--- config.mk ---
export PLATFORM = asap7
export DESIGN_NAME = typing_session_ctrl
export DESIGN_NICKNAME = d
export VERILOG_FILES = /design/src/rtl/typing_pkg.sv /design/src/rtl/typing_session_ctrl_sat_counter.sv /design/src/rtl/typing_session_ctrl.sv
export SDC_FILE = /design/constraint.sdc
export NUM_CORES = 1
export LEC_CHECK = 0
export BUFFER_PORTS_ARGS = -buffer_cell BUFx2_ASAP7_75t_R
export CAP_MARGIN = 20
export CORE_UTILIZATION = 45
export CORNER = BC
export DETAILED_ROUTE_END_ITERATION = 6
export GPL_TIMING_DRIVEN = 0
export MAX_ROUTING_LAYER = M5
export PLACE_DENSITY = 0.81
export REMOVE_ABC_BUFFERS = 1
export SLEW_MARGIN = 20
export SYNTH_ARGS = -nofsm -noshare
export SYNTH_HDL_FRONTEND = slang
export SYNTH_SLANG_ARGS = --single-unit
--- constraint.sdc ---
# times in ps, capacitances in fF
create_clock -name clk -period 320 [get_ports clk]
set_input_delay 0 -clock clk [delete_from_list [all_inputs] [get_ports clk]]
set_output_delay 0 -clock clk [all_outputs]
set_load 1 [all_outputs]
--- src/rtl/typing_pkg.sv ---
// Shared types, default sizes and helpers for the typing tutor datapath.
package typing_pkg;

  typedef enum logic [1:0] {IDLE, ARM, RUN, DONE} state_t;

  localparam int unsigned DEF_TIME_W     = 4;
  localparam int unsigned DEF_TIME_LIMIT = 15;
  localparam int unsigned DEF_CNT_W      = 8;

  // Increment v, holding at the all-ones value of a w-bit field (w <= 32).
  function automatic logic [31:0] sat_inc(input logic [31:0] v, input int unsigned w);
    logic [31:0] max_v;
    max_v = (w >= 32) ? 32'hFFFF_FFFF : ((32'd1 << w) - 32'd1);
    return (v >= max_v) ? v : v + 32'd1;
  endfunction

endpackage

--- src/rtl/typing_session_ctrl_sat_counter.sv ---
// Saturating up-counter with synchronous clear; sat flags the all-ones value.
module sat_counter
  import typing_pkg::*;
#(
  parameter int unsigned CNT_W = DEF_CNT_W
) (
  input  logic             clk,
  input  logic             reset,
  input  logic             clear,
  input  logic             inc,
  output logic [CNT_W-1:0] count,
  output logic             sat
);

  always_ff @(posedge clk) begin
    if (reset || clear) begin
      count <= '0;
    end else if (inc) begin
      count <= CNT_W'(sat_inc(32'(count), CNT_W));
    end
  end

  assign sat = &count;

endmodule

--- src/rtl/typing_session_ctrl.sv ---
// Typing session controller: drives the seconds timer, counts keystrokes, latches the score.
// Optional longest-correct-streak tracking is compiled in with `define TYPING_STREAK_EN.
module typing_session_ctrl
  import typing_pkg::*;
#(
  parameter int unsigned TIME_W     = DEF_TIME_W,
  parameter int unsigned TIME_LIMIT = DEF_TIME_LIMIT,
  parameter int unsigned CNT_W      = DEF_CNT_W
) (
  input  logic              clk,
  input  logic              reset,
  input  logic              start,
  input  logic              key_valid,
  input  logic              key_correct,
  input  logic [TIME_W-1:0] elapsed_s,
  output logic              timer_clear,
  output logic              timer_enable,
  output logic              busy,
  output logic              done,
  output logic [CNT_W-1:0]  correct_cnt,
  output logic [CNT_W-1:0]  error_cnt,
  output logic [CNT_W-1:0]  score
`ifdef TYPING_STREAK_EN
  ,
  output logic [CNT_W-1:0]  best_streak
`endif
);

  state_t state;
  logic   limit_hit;
  logic   arm_entry;
  logic   key_ok;
  logic   correct_sat;
  logic   error_sat;

  assign limit_hit = (elapsed_s >= TIME_W'(TIME_LIMIT));
  // Results are cleared on the edge into ARM so they already read zero during ARM.
  assign arm_entry = start && ((state == IDLE) || (state == DONE));
  // The key arriving with the limit sample is dropped.
  assign key_ok    = (state == RUN) && key_valid && !limit_hit;

  always_ff @(posedge clk) begin
    if (reset) begin
      state        <= IDLE;
      timer_clear  <= 1'b0;
      timer_enable <= 1'b0;
      busy         <= 1'b0;
      done         <= 1'b0;
    end else begin
      case (state)
        IDLE, DONE: begin
          if (start) begin
            state        <= ARM;
            timer_clear  <= 1'b1;
            timer_enable <= 1'b0;
            busy         <= 1'b1;
            done         <= 1'b0;
          end
        end
        ARM: begin
          state        <= RUN;
          timer_clear  <= 1'b0;
          timer_enable <= 1'b1;
        end
        RUN: begin
          if (limit_hit) begin
            state        <= DONE;
            timer_enable <= 1'b0;
            busy         <= 1'b0;
            done         <= 1'b1;
          end
        end
        default: begin
          state        <= IDLE;
          timer_clear  <= 1'b0;
          timer_enable <= 1'b0;
          busy         <= 1'b0;
          done         <= 1'b0;
        end
      endcase
    end
  end

  sat_counter #(.CNT_W(CNT_W)) u_correct_cnt (
    .clk   (clk),
    .reset (reset),
    .clear (arm_entry),
    .inc   (key_ok && key_correct && !correct_sat),
    .count (correct_cnt),
    .sat   (correct_sat)
  );

  sat_counter #(.CNT_W(CNT_W)) u_error_cnt (
    .clk   (clk),
    .reset (reset),
    .clear (arm_entry),
    .inc   (key_ok && !key_correct && !error_sat),
    .count (error_cnt),
    .sat   (error_sat)
  );

  assign score = (correct_cnt > error_cnt) ? (correct_cnt - error_cnt) : '0;

`ifdef TYPING_STREAK_EN
  logic [CNT_W-1:0] cur_streak;
  logic [CNT_W-1:0] next_streak;
  logic             streak_sat;

  // An incorrect key restarts the run of correct keys.
  sat_counter #(.CNT_W(CNT_W)) u_cur_streak (
    .clk   (clk),
    .reset (reset),
    .clear (arm_entry || (key_ok && !key_correct)),
    .inc   (key_ok && key_correct && !streak_sat),
    .count (cur_streak),
    .sat   (streak_sat)
  );

  assign next_streak = CNT_W'(sat_inc(32'(cur_streak), CNT_W));

  always_ff @(posedge clk) begin
    if (reset || arm_entry) begin
      best_streak <= '0;
    end else if (key_ok && key_correct && (next_streak > best_streak)) begin
      best_streak <= next_streak;
    end
  end
`endif

endmodule

==> metrics.txt, run 1 <==
# TYPE chip_impl_metric gauge
chip_impl_info{name="root_buffer",value="BUFx2"} 1
chip_impl_metric{name="cellLeakagePower",unit="nW"} 16.6
chip_impl_metric{name="worstPathArrival",unit="ps"} 289
chip_impl_metric{name="std_cell_rows",unit=""} 24
chip_impl_metric{name="seq_area",unit="sq um"} 6.42
chip_impl_metric{name="vias_per_inst",unit=""} 6.06
chip_impl_metric{name="setup_viol_count_final",unit=""} 0
chip_impl_metric{name="postSynthRegisterBits",unit=""} 22
chip_impl_metric{name="initialDrtViolationCount",unit=""} 60
chip_impl_metric{name="hold_viol_final",unit=""} 0
chip_impl_metric{name="hpwlAfterDp",unit="um"} 306
chip_impl_metric{name="cts_num_sinks",unit=""} 22
chip_impl_info{name="dominant_combinational_cell_family_by_area_after_synthesis",value="simple AND/OR/NAND/NOR gates"} 1
chip_impl_metric{name="post-route-period-util",unit="%"} 90.5
chip_impl_info{name="unrepaired_setup_endpoints_after_global_routing",value="false"} 1
chip_impl_info{name="min-delay-start",value="start"} 1
chip_impl_metric{name="floorplan.initialDensity",unit="%"} 47.9
chip_impl_info{name="worstSetupEndpointType",value="output pin"} 1
chip_impl_metric{name="first_global_vias",unit=""} 1484
chip_impl_metric{name="grt_first_pass_wirelength",unit="um"} 636
chip_impl_metric{name="synth_xor_xnor_area_share",unit="%"} 9.96
chip_impl_metric{name="synth_cells",unit=""} 173
chip_impl_metric{name="post_dp_cell_area",unit="sq um"} 24.3
chip_impl_metric{name="fin_skew",unit="ps"} 2.78
chip_impl_metric{name="drt_drc_violations_left",unit=""} 0
chip_impl_metric{name="yosys.area.top_type_share",unit="%"} 30.6
chip_impl_metric{name="timing.reg2reg.worst_path_depth",unit=""} 5
chip_impl_metric{name="synth.yosys.seq_area_share",unit="%"} 30.6
chip_impl_metric{name="avgSynthCellArea",unit="sq um"} 0.121
chip_impl_info{name="worst_r2r_startpoint",value="state[1]"} 1
chip_impl_metric{name="cts_buffers",unit=""} 3
chip_impl_metric{name="globalRouteTotalUtil",unit="%"} 7.97
chip_impl_metric{name="cts-root-to-sink-buffers",unit=""} 2
chip_impl_metric{name="detailroute.wirelength.m3",unit="um"} 188
chip_impl_metric{name="post_synth_and_or_nand_nor_area_fraction",unit="%"} 25.6
chip_impl_metric{name="die-width",unit="um"} 8.82
chip_impl_metric{name="post-cts-setup-buffers",unit=""} 0
chip_impl_metric{name="num_io_pins",unit=""} 37
chip_impl_metric{name="proportion_of_register_bits_with_asynchronous_set_or_reset_after_synthesis",unit="%"} 0
chip_impl_metric{name="maxClockFrequency",unit="MHz"} 3450
chip_impl_info{name="ys.flop_type",value="DFFHQNx1"} 1
chip_impl_metric{name="dr.pass1.iters",unit=""} 4
chip_impl_metric{name="final_area",unit="sq um"} 25.1
chip_impl_metric{name="p_total",unit="mW"} 0.180
chip_impl_metric{name="reg2reg_slack",unit="ps"} 123
chip_impl_metric{name="final_nets",unit=""} 223
chip_impl_metric{name="chipHeight",unit="um"} 8.82
chip_impl_metric{name="grt_remaining_overflow",unit=""} 0
chip_impl_info{name="run_status",value="complete, no violations"} 1
chip_impl_metric{name="route.final.wire_length",unit="um"} 379
chip_impl_metric{name="avgRoutedWirePerCell",unit="um"} 1.46
chip_impl_metric{name="finalWeightedCongestion",unit=""} 0.562
chip_impl_metric{name="power.density_cell_area",unit="nW/um^2"} 7170
chip_impl_metric{name="cts.htree.levels",unit=""} 1
chip_impl_metric{name="detail-route-antenna-nets",unit=""} 0
chip_impl_metric{name="netlist-cell-type-count",unit=""} 27
chip_impl_metric{name="final_max_slew_viol_count",unit=""} 0
chip_impl_metric{name="holdPathStages",unit=""} 4
chip_impl_metric{name="clkLatencyLatePin",unit="ps"} 35
chip_impl_metric{name="largest_net_degree_at_the_start_of_global_routing",unit=""} 17
chip_impl_metric{name="worstMarginPinSlew",unit="ps"} 74.7
chip_impl_metric{name="layout-drive-gt1-share",unit="%"} 46.0
chip_impl_info{name="worst_r2r_endpoint",value="u_correct_cnt.count[5]"} 1
chip_impl_metric{name="flow.area_growth_from_synthesis",unit="%"} 20.0
chip_impl_metric{name="multiInputGateArea",unit="sq um"} 12.7
chip_impl_metric{name="cts.clk_slew.worst_paths",unit="ps"} 28
chip_impl_info{name="tritoncts",value="built"} 1
chip_impl_info{name="setup.worst_path.start_class",value="flop"} 1
chip_impl_metric{name="number_of_warnings_issued_by_yosys",unit=""} 1
chip_impl_metric{name="critical_path.max_fanout",unit=""} 7
chip_impl_metric{name="slew_headroom",unit="%"} 76.6
chip_impl_metric{name="post_synth_fa_ha_maj_area_fraction",unit="%"} 4.46
chip_impl_metric{name="preCtsSetupSlack",unit="ps"} 72.2
chip_impl_metric{name="design.die.area",unit="sq um"} 77.8
chip_impl_metric{name="place.port_buffers",unit=""} 36
chip_impl_metric{name="total_neg_setup_slack",unit="ps"} 0
chip_impl_metric{name="m4RoutedLength",unit="um"} 33
chip_impl_metric{name="worst_ep_required_time",unit="ps"} 320
chip_impl_metric{name="num_antenna_cells",unit=""} 0
chip_impl_metric{name="finalCriticalPeriod",unit="ps"} 289
chip_impl_metric{name="fill_cells",unit=""} 266
chip_impl_metric{name="max-cap-violations",unit=""} 0
chip_impl_info{name="ys_top_cells_by_area",value="DFFHQNx1 31%, XNOR2x2 6.1%, INVx1 5.6%"} 1
chip_impl_info{name="crit_type",value="reg -> out"} 1
chip_impl_metric{name="ir_worst_vdd",unit="mV"} 1.70
chip_impl_metric{name="hold_slack",unit="ps"} 1.23
chip_impl_metric{name="floorplan.core_area",unit="sq um"} 43.7
chip_impl_metric{name="m2_wire_length",unit="um"} 147
chip_impl_info{name="holdPathEnd",value="timer_clear"} 1
chip_impl_metric{name="layout_setup_ws",unit="ps"} 30.6
chip_impl_info{name="synth_top_area_cell",value="DFFHQNx1"} 1
chip_impl_metric{name="netlist_area",unit="sq um"} 20.9
chip_impl_metric{name="synth-compound-area-share",unit="%"} 20.8
chip_impl_metric{name="vias",unit=""} 1570
chip_impl_info{name="min-delay-path-class",value="in -> reg"} 1
==> worst max-delay path by stage <==
| stage | slack, ps | depth (start not counted) | startpoint | end |
|---|---|---|---|---|
| 6_report | 31 | 10 | u_error_cnt.count[0] | score[7] |
| 5_1_grt | 17 | 10 | u_error_cnt.count[0] | score[7] |
| 4_1_cts | 30 | 10 | u_error_cnt.count[0] | score[7] |
| 3_5_place_dp | 72 | 10 | u_error_cnt.count[0] | score[7] |
| 3_3_place_gp | 73 | 10 | u_error_cnt.count[0] | score[7] |
| 2_1_floorplan | 94 | 9 | u_error_cnt.count[0] | score[7] |
==> synth_stat cells, drive strengths merged (4+ instances only) <==
cell type,number
XNOR2,8
AO21,7
OR4,4
OR5,4
INV,27
OA211,9
DFFHQN,22
BUF,8
MAJ,4
OR2,4
AND2,9
OR3,10
OA21,10
OAI21,7
AND3,10
NAND2,10
NOR2,5
XOR2,5
==> power breakdown <==
group | total [mW] | internal, mW | switching (mW)
logic | 0.0200 | 0.0101 | 0.00992
registers | 0.107 | 0.106 | 0.00149
clock network | 0.0527 | 0.0203 | 0.0324
total | 0.180 | 0.136 | 0.0438
==> sequential cells by signal, indices dropped and copies added (netlist names) <==
name                 flops
timer_enable             1
state                    2
u_correct_cnt.count      8
done                     1
busy                     1
u_error_cnt.count        8
timer_clear              1
==> cell type report <==
cell class                      instances  area share, %
Multi-Input combinational cell        116           50.7
Sequential cell                        22           25.5
Timing Repair Buffer                   42           12.2
Tap cell                               48           5.57
Inverter                               27           4.70
Clock buffer                            4           1.33
==> what timing repair did <==
| action | in CTS | in global routing |
|---|---|---|
| hold buffers | 6 | 0 |
| endpoints found under the hold margin | 6 | 0 |
| gates resized for setup | 0 | 0 |
| endpoints found under the setup margin | 0 | 0 |
==> layer usage <==
layer / share of wire, % / track usage (%)
M7: 0 / -
M6: 0 / -
M5: 2.6 / 1.56
M4: 8.7 / 2.13
M3: 50 / 13.0
M2: 39 / 12.9
==> cells by family after synthesis <==
group	after synthesis
AOI/OAI and AO/OA	39
xor gates and xnor gates	13
adders and majority gates	6
buffers and inverters	35
DFF	22
and+or+nand+nor	58
==> placed cells by master (no fill, tap or decap), types with 5 or more instances in the layout <==
cell,netlist,final
BUFx2,6,45
INVx1,27,27
DFFHQNx1,22,22
NAND2x1,10,10
OA21x2,10,10
OR3x1,10,10
AND3x1,10,10
AND2x2,9,9
OA211x2,9,9
XNOR2x2,8,8
OAI21x1,7,7
AO21x1,7,7
XOR2x2,5,5
NOR2x1,5,5
==> critical path, stage by stage (launching register included) <==
cell and delay [ps]:
DFFHQNx1 57, INVx1 14, AND2x2 17, FAx1 17, INVx1 15, FAx1 24
OA22x2 28, AO221x1 25, AO21x1 17, OA211x2 24, BUFx2 14
==> per-stage QoR <==
step / util, % / cells
floorplan: - / 165
global placement: 55.7 / 249
detailed placement: 55.7 / 249
CTS: 57.4 / 259
global route: 57.4 / 259
finish: 57.4 / 259
(Power assumes the default switching activity.)
==> run 2, diff against run 1 <==
- REMOVE_ABC_BUFFERS: 1 -> default
==> run 2 against run 1 <==
- sequential share of layout area fell by 0.64 points
- via count rose by 3.2%
- design area rose by 2.6%
- global-route usage rose by 0.16 points
- wire length rose by 1.1%
- power fell by 1.6%
- critical path type unchanged
- clock skew rose by 1.4 ps
- largest cell class unchanged
- non-clock buffer count rose by 9
- first-iteration DRC count fell by 22%
- highest routed layer unchanged
- maximum frequency rose by 0.72%
==> metrics.txt, run 2 (same netlist as run 1, synthesis figures left out) <==
# TYPE chip_impl_metric gauge
chip_impl_metric{name="layout-drive-gt1-share",unit="%"} 48.2
chip_impl_metric{name="post_dp_cell_area",unit="sq um"} 25.0
chip_impl_metric{name="std_cell_rows",unit=""} 24
chip_impl_metric{name="power.density_cell_area",unit="nW/um^2"} 6870
chip_impl_metric{name="avgRoutedWirePerCell",unit="um"} 1.43
chip_impl_metric{name="flow.area_growth_from_synthesis",unit="%"} 23.0
chip_impl_metric{name="cts.htree.levels",unit=""} 1
chip_impl_metric{name="p_total",unit="mW"} 0.177
chip_impl_metric{name="first_global_vias",unit=""} 1574
chip_impl_metric{name="route.final.wire_length",unit="um"} 383
chip_impl_metric{name="layoutNonFillerInstCount",unit=""} 268
chip_impl_metric{name="hpwlAfterDp",unit="um"} 308
chip_impl_metric{name="worstMarginPinSlew",unit="ps"} 52.6
chip_impl_metric{name="finalCriticalPeriod",unit="ps"} 287
chip_impl_metric{name="grt_first_pass_wirelength",unit="um"} 640
chip_impl_metric{name="fin_skew",unit="ps"} 4.15
chip_impl_metric{name="final_nets",unit=""} 232
chip_impl_info{name="run_status",value="complete, no violations"} 1
chip_impl_metric{name="design.die.area",unit="sq um"} 77.8
chip_impl_metric{name="preCtsSetupSlack",unit="ps"} 74.1
chip_impl_metric{name="die-width",unit="um"} 8.82
chip_impl_metric{name="chipHeight",unit="um"} 8.82
chip_impl_metric{name="ir_worst_vdd",unit="mV"} 1.92
chip_impl_metric{name="maxClockFrequency",unit="MHz"} 3480
chip_impl_metric{name="hold_viol_final",unit=""} 0
chip_impl_metric{name="globalRouteTotalUtil",unit="%"} 8.13
chip_impl_metric{name="cts.clk_slew.worst_paths",unit="ps"} 31
chip_impl_info{name="tritoncts",value="built"} 1
chip_impl_metric{name="floorplan.core_area",unit="sq um"} 43.7
chip_impl_metric{name="critical_path.max_fanout",unit=""} 7
chip_impl_metric{name="grt_remaining_overflow",unit=""} 0
chip_impl_metric{name="dr.pass1.iters",unit=""} 2
chip_impl_info{name="setup.worst_path.start_class",value="flop"} 1
chip_impl_info{name="mostFrequentLayoutCell",value="BUFx2"} 1
chip_impl_info{name="root_buffer",value="BUFx2"} 1
chip_impl_metric{name="cts-root-to-sink-buffers",unit=""} 2
chip_impl_metric{name="synthesis.nets",unit=""} 184
chip_impl_info{name="worstSetupEndpointType",value="output pin"} 1
chip_impl_metric{name="fraction_of_the_core_area_covered_by_cells_at_the_end_of_the_flow",unit="%"} 58.9
chip_impl_metric{name="slew_headroom",unit="%"} 83.6
chip_impl_info{name="critical_path.cell_chain",value="BUFx2, INVx1, AND2x2, FAx1, INVx1, FAx1, OA22x2, AO221x1, AO21x1, OA211x2, BUFx2"} 1
chip_impl_metric{name="worstPathArrival",unit="ps"} 287
chip_impl_metric{name="vias_per_inst",unit=""} 6.05
chip_impl_metric{name="cts_resized",unit=""} 0
chip_impl_metric{name="fill_cells",unit=""} 265
chip_impl_metric{name="detail-route-antenna-nets",unit=""} 0
chip_impl_metric{name="hold_slack",unit="ps"} 5.15
chip_impl_metric{name="post-cts-setup-buffers",unit=""} 0
chip_impl_metric{name="vias",unit=""} 1621
chip_impl_info{name="layout_top_registers",value="u_correct_cnt.count (8), u_error_cnt.count (8), state (2)"} 1
chip_impl_metric{name="cts_num_sinks",unit=""} 22
chip_impl_info{name="unrepaired_setup_endpoints_after_global_routing",value="false"} 1
chip_impl_metric{name="num_io_pins",unit=""} 37
chip_impl_metric{name="drt_drc_violations_left",unit=""} 0
chip_impl_metric{name="initialDrtViolationCount",unit=""} 47
chip_impl_metric{name="timing.critical_path.slowest_cell_delay",unit="ps"} 37
chip_impl_metric{name="numPlacedInstances",unit=""} 257
chip_impl_metric{name="setup_viol_count_final",unit=""} 0
chip_impl_metric{name="num_antenna_cells",unit=""} 0
chip_impl_info{name="min-delay-path-class",value="in -> reg"} 1
chip_impl_metric{name="cts_buffers",unit=""} 3
chip_impl_metric{name="floorplan.initialDensity",unit="%"} 47.9
chip_impl_metric{name="post-route-period-util",unit="%"} 89.8
chip_impl_metric{name="worst_ep_required_time",unit="ps"} 320
chip_impl_metric{name="max-cap-violations",unit=""} 0
chip_impl_info{name="timing.critical_path.slowest_stage_cell",value="DFFHQNx1"} 1
chip_impl_info{name="crit_type",value="reg -> out"} 1
chip_impl_metric{name="layout_setup_ws",unit="ps"} 32.6
chip_impl_metric{name="largest_net_degree_at_the_start_of_global_routing",unit=""} 14
chip_impl_metric{name="clkLatencyLatePin",unit="ps"} 37
chip_impl_metric{name="finalWeightedCongestion",unit=""} 0.585
chip_impl_info{name="final_cell_mix",value="52 x BUFx2, 27 x INVx1, 22 x DFFHQNx1"} 1
chip_impl_metric{name="total_neg_setup_slack",unit="ps"} 0
chip_impl_metric{name="cellLeakagePower",unit="nW"} 17.4
chip_impl_metric{name="place.port_buffers",unit=""} 36
chip_impl_metric{name="final_max_slew_viol_count",unit=""} 0
chip_impl_metric{name="final_area",unit="sq um"} 25.8
-- run 2: cell types whose count changed in the layout (fill, tap and decap cells not counted) --
cell,previous run,this run
BUFx3,0,2
INVx3,0,1
BUFx2,45,52
BUFx4f,1,0
-- run 2: where the power goes --
group          switching (mW)  internal, mW  total, mW
Clock                  0.0341        0.0146     0.0487
Combinational          0.0105        0.0108     0.0213
Sequential            0.00127         0.106      0.107
Total                  0.0459         0.131      0.177
-- run 2: path summary, 6_finish.rpt --
kind	to	cells after the start	from	slack (ps)
worst max-delay path	score[7]	11	u_error_cnt.count[0]	33
worst min-delay path	u_correct_cnt.count[3]	4	reset	5
worst max register to register	u_error_cnt.count[4]	6	state[0]	126
worst min register to register	u_error_cnt.count[7]	1	u_error_cnt.count[7]	46
-- run 2: per-layer routing --
layer / routed length [um] / up-vias / track usage, %
M4: 30 / 18 / 2.02
M5: 9 / 0 / 1.78
M1: - / 674 / -
M3: 194 / 69 / 13.8
M6: 0 / 0 / -
M7: 0 / - / -
M2: 149 / 860 / 12.4
-- run 2: layout make-up --
cell class / instances / area (sq um) / area share (%)
plain buffers: 8 / 0.612 / 2.38
well taps: 48 / 1.40 / 5.43
clock inverters: 1 / 0.0729 / 0.283
clock buffers: 3 / 0.219 / 0.849
inverters: 27 / 1.18 / 4.58
repair buffers: 43 / 3.13 / 12.2
multi-input cells: 116 / 12.7 / 49.4
flip-flops and latches: 22 / 6.42 / 24.9
-- run 2: worst max-delay path, delay by kind of cell, from the launching register on --
family	cells	cell delay, ps
buf+inv	4	61
fa+ha+maj	2	41
simple gates	1	16
flops	1	37
compound gates	4	95
-- run 2: repair_timing --
action,CTS,global route
hold endpoints to repair,8,0
setup endpoints to repair,0,0
hold buffers,7,0
==> run 3, diff against run 2 <==
- GPL_TIMING_DRIVEN: 0 -> default
==> run 3 against run 2 <==
- critical path depth shrank 1
- sequential share of layout area grew 0.61 points
- global-route usage shrank 0.50 points
- largest cell class unchanged
==> metrics.txt, run 3 (same netlist as run 1, synthesis figures left out) <==
# TYPE chip_impl_metric gauge
chip_impl_metric{name="worst_ep_required_time",unit="ps"} 320
chip_impl_metric{name="first_global_vias",unit=""} 1460
chip_impl_metric{name="finalCriticalPeriod",unit="ps"} 290
chip_impl_metric{name="cts.clk_slew.worst_paths",unit="ps"} 30
chip_impl_metric{name="vias",unit=""} 1552
chip_impl_info{name="setup.worst_path.start_class",value="flop"} 1
chip_impl_metric{name="cts-root-to-sink-buffers",unit=""} 2
chip_impl_metric{name="std_cell_rows",unit=""} 24
chip_impl_metric{name="cts_num_sinks",unit=""} 22
chip_impl_info{name="timing.critical_path.slowest_stage_cell",value="DFFHQNx1"} 1
chip_impl_metric{name="synthesis.nets",unit=""} 184
chip_impl_info{name="critPathTopFamily",value="compound AO/OA/AOI/OAI gates"} 1
chip_impl_metric{name="avgRoutedWirePerCell",unit="um"} 1.42
chip_impl_info{name="layout_top_registers",value="u_correct_cnt.count (8), u_error_cnt.count (8), state (2)"} 1
chip_impl_metric{name="final_nets",unit=""} 224
chip_impl_info{name="worstSetupEndpointType",value="output pin"} 1
chip_impl_metric{name="final_max_slew_viol_count",unit=""} 0
chip_impl_metric{name="fin_skew",unit="ps"} 3.20
chip_impl_metric{name="place.port_buffers",unit=""} 36
chip_impl_metric{name="holdPathStages",unit=""} 5
chip_impl_metric{name="layout-drive-gt1-share",unit="%"} 46.2
chip_impl_metric{name="design.die.area",unit="sq um"} 77.8
chip_impl_metric{name="m2_wire_length",unit="um"} 148
chip_impl_metric{name="cellLeakagePower",unit="nW"} 16.6
chip_impl_metric{name="cts.htree.levels",unit=""} 1
chip_impl_metric{name="timing.critical_path.slowest_cell_delay",unit="ps"} 57
chip_impl_metric{name="vias_per_inst",unit=""} 5.97
chip_impl_metric{name="cts_buffers",unit=""} 3
chip_impl_metric{name="drt_drc_violations_left",unit=""} 0
chip_impl_metric{name="die-width",unit="um"} 8.82
chip_impl_metric{name="max-cap-violations",unit=""} 0
chip_impl_metric{name="numPlacedInstances",unit=""} 249
chip_impl_metric{name="timing.reg2reg.worst_path_depth",unit=""} 5
chip_impl_info{name="run_status",value="complete, no violations"} 1
chip_impl_metric{name="final_area",unit="sq um"} 25.2
chip_impl_metric{name="route.final.wire_length",unit="um"} 369
chip_impl_metric{name="total_neg_setup_slack",unit="ps"} 0
chip_impl_metric{name="layoutNonFillerInstCount",unit=""} 260
chip_impl_metric{name="chipHeight",unit="um"} 8.82
chip_impl_metric{name="m4RoutedLength",unit="um"} 34
chip_impl_metric{name="finalWeightedCongestion",unit=""} 0.592
chip_impl_metric{name="post-cts-setup-buffers",unit=""} 0
chip_impl_info{name="final_cell_mix",value="46 x BUFx2, 27 x INVx1, 22 x DFFHQNx1"} 1
chip_impl_metric{name="flow.area_growth_from_synthesis",unit="%"} 20.1
chip_impl_metric{name="globalRouteTotalUtil",unit="%"} 7.63
chip_impl_metric{name="hpwlAfterDp",unit="um"} 303
chip_impl_metric{name="grt_first_pass_wirelength",unit="um"} 601
chip_impl_metric{name="detail-route-antenna-nets",unit=""} 0
chip_impl_metric{name="fraction_of_the_core_area_covered_by_cells_at_the_end_of_the_flow",unit="%"} 57.5
chip_impl_info{name="tritoncts",value="built"} 1
chip_impl_metric{name="setup_viol_count_final",unit=""} 0
chip_impl_metric{name="p_total",unit="mW"} 0.176
chip_impl_info{name="min-delay-path-class",value="in -> reg"} 1
chip_impl_info{name="crit_type",value="reg -> out"} 1
chip_impl_metric{name="maxClockFrequency",unit="MHz"} 3440
chip_impl_metric{name="power.density_cell_area",unit="nW/um^2"} 7000
chip_impl_metric{name="ir_worst_vdd",unit="mV"} 1.76
chip_impl_metric{name="worstMarginPinSlew",unit="ps"} 72.3
chip_impl_metric{name="largest_net_degree_at_the_start_of_global_routing",unit=""} 17
chip_impl_metric{name="detailroute.wirelength.m3",unit="um"} 178
chip_impl_metric{name="hold_viol_final",unit=""} 0
chip_impl_metric{name="clkLatencyLatePin",unit="ps"} 36
chip_impl_metric{name="post-route-period-util",unit="%"} 90.7
chip_impl_metric{name="cp_num_cells",unit=""} 10
chip_impl_metric{name="floorplan.initialDensity",unit="%"} 47.9
chip_impl_metric{name="dr.pass1.iters",unit=""} 3
chip_impl_metric{name="post_dp_cell_area",unit="sq um"} 24.3
chip_impl_info{name="unrepaired_setup_endpoints_after_global_routing",value="false"} 1
chip_impl_metric{name="floorplan.core_area",unit="sq um"} 43.7
chip_impl_metric{name="critical_path.max_fanout",unit=""} 7
chip_impl_metric{name="sum_of_buffers_and_inverters_on_the_critical_path",unit=""} 3
chip_impl_metric{name="fill_cells",unit=""} 237
chip_impl_info{name="critical_path.cell_chain",value="INVx1, AND2x2, FAx1, INVx1, FAx1, OA22x2, AO221x1, AO21x1, OA211x2, BUFx2"} 1
chip_impl_info{name="mostFrequentLayoutCell",value="BUFx2"} 1
chip_impl_metric{name="slew_headroom",unit="%"} 77.4
chip_impl_metric{name="grt_remaining_overflow",unit=""} 0
chip_impl_metric{name="initialDrtViolationCount",unit=""} 26
chip_impl_info{name="root_buffer",value="BUFx2"} 1
chip_impl_metric{name="num_antenna_cells",unit=""} 0
chip_impl_metric{name="worstPathArrival",unit="ps"} 290
chip_impl_metric{name="num_io_pins",unit=""} 37
run 3: timing repair:
| action | in CTS | in global routing |
|---|---|---|
| hold buffers | 7 | 0 |
| endpoints found under the hold margin | 6 | 0 |
| gates resized for setup | 0 | 0 |
run 3: metal layers:
layer  GRT usage (%)  vias to the layer above  share of wire [%]
M7                 -                        -                  0
M6                 -                        0                  0
M5              1.56                        0                1.9
M4              2.02                       14                9.2
M3              12.3                       80                 48
M2              12.4                      800                 40
M1                 -                      658                  -
run 3: through the flow:
step | setup slack [ps] | hold slack (ps)
2_1_floorplan | 96.3 | -3.68
3_3_place_gp | 76.4 | 13.7
3_5_place_dp | 73.3 | 14.3
4_1_cts | 29.7 | 6.16
5_1_grt | 19.8 | 7.17
6_report | 29.7 | 6.86
run 3: worst register-to-register path, stage delays in order, from the launching register on:
cell      delay [ps]
DFFHQNx1          51
INVx1             17
NAND2x1           17
AND3x1            29
NOR2x1            36
OA211x2           47
run 3: layout make-up:
class | instances | area, sq um | share of cell area [%]
sequential | 22 | 6.42 | 25.5
timing repair buffer | 43 | 3.13 | 12.5
inverter | 27 | 1.18 | 4.70
clock buffer | 3 | 0.219 | 0.870
tap | 48 | 1.40 | 5.57
clock inverter | 1 | 0.0729 | 0.290
multi-input combinational | 116 | 12.7 | 50.6
run 3: power breakdown:
group | internal (mW) | switching, mW | total, mW
clock | 0.0146 | 0.0339 | 0.0486
sequential | 0.106 | 0.00146 | 0.107
combinational | 0.0103 | 0.00984 | 0.0201
run 3: worst paths after layout:
check,slack [ps],endpoint,start
worst max-delay path,30,score[7],u_error_cnt.count[0]
worst max register to register,124,u_error_cnt.count[5],state[1]
worst min-delay path,7,timer_clear,reset
worst min register to register,46,u_error_cnt.count[7],u_error_cnt.count[7]
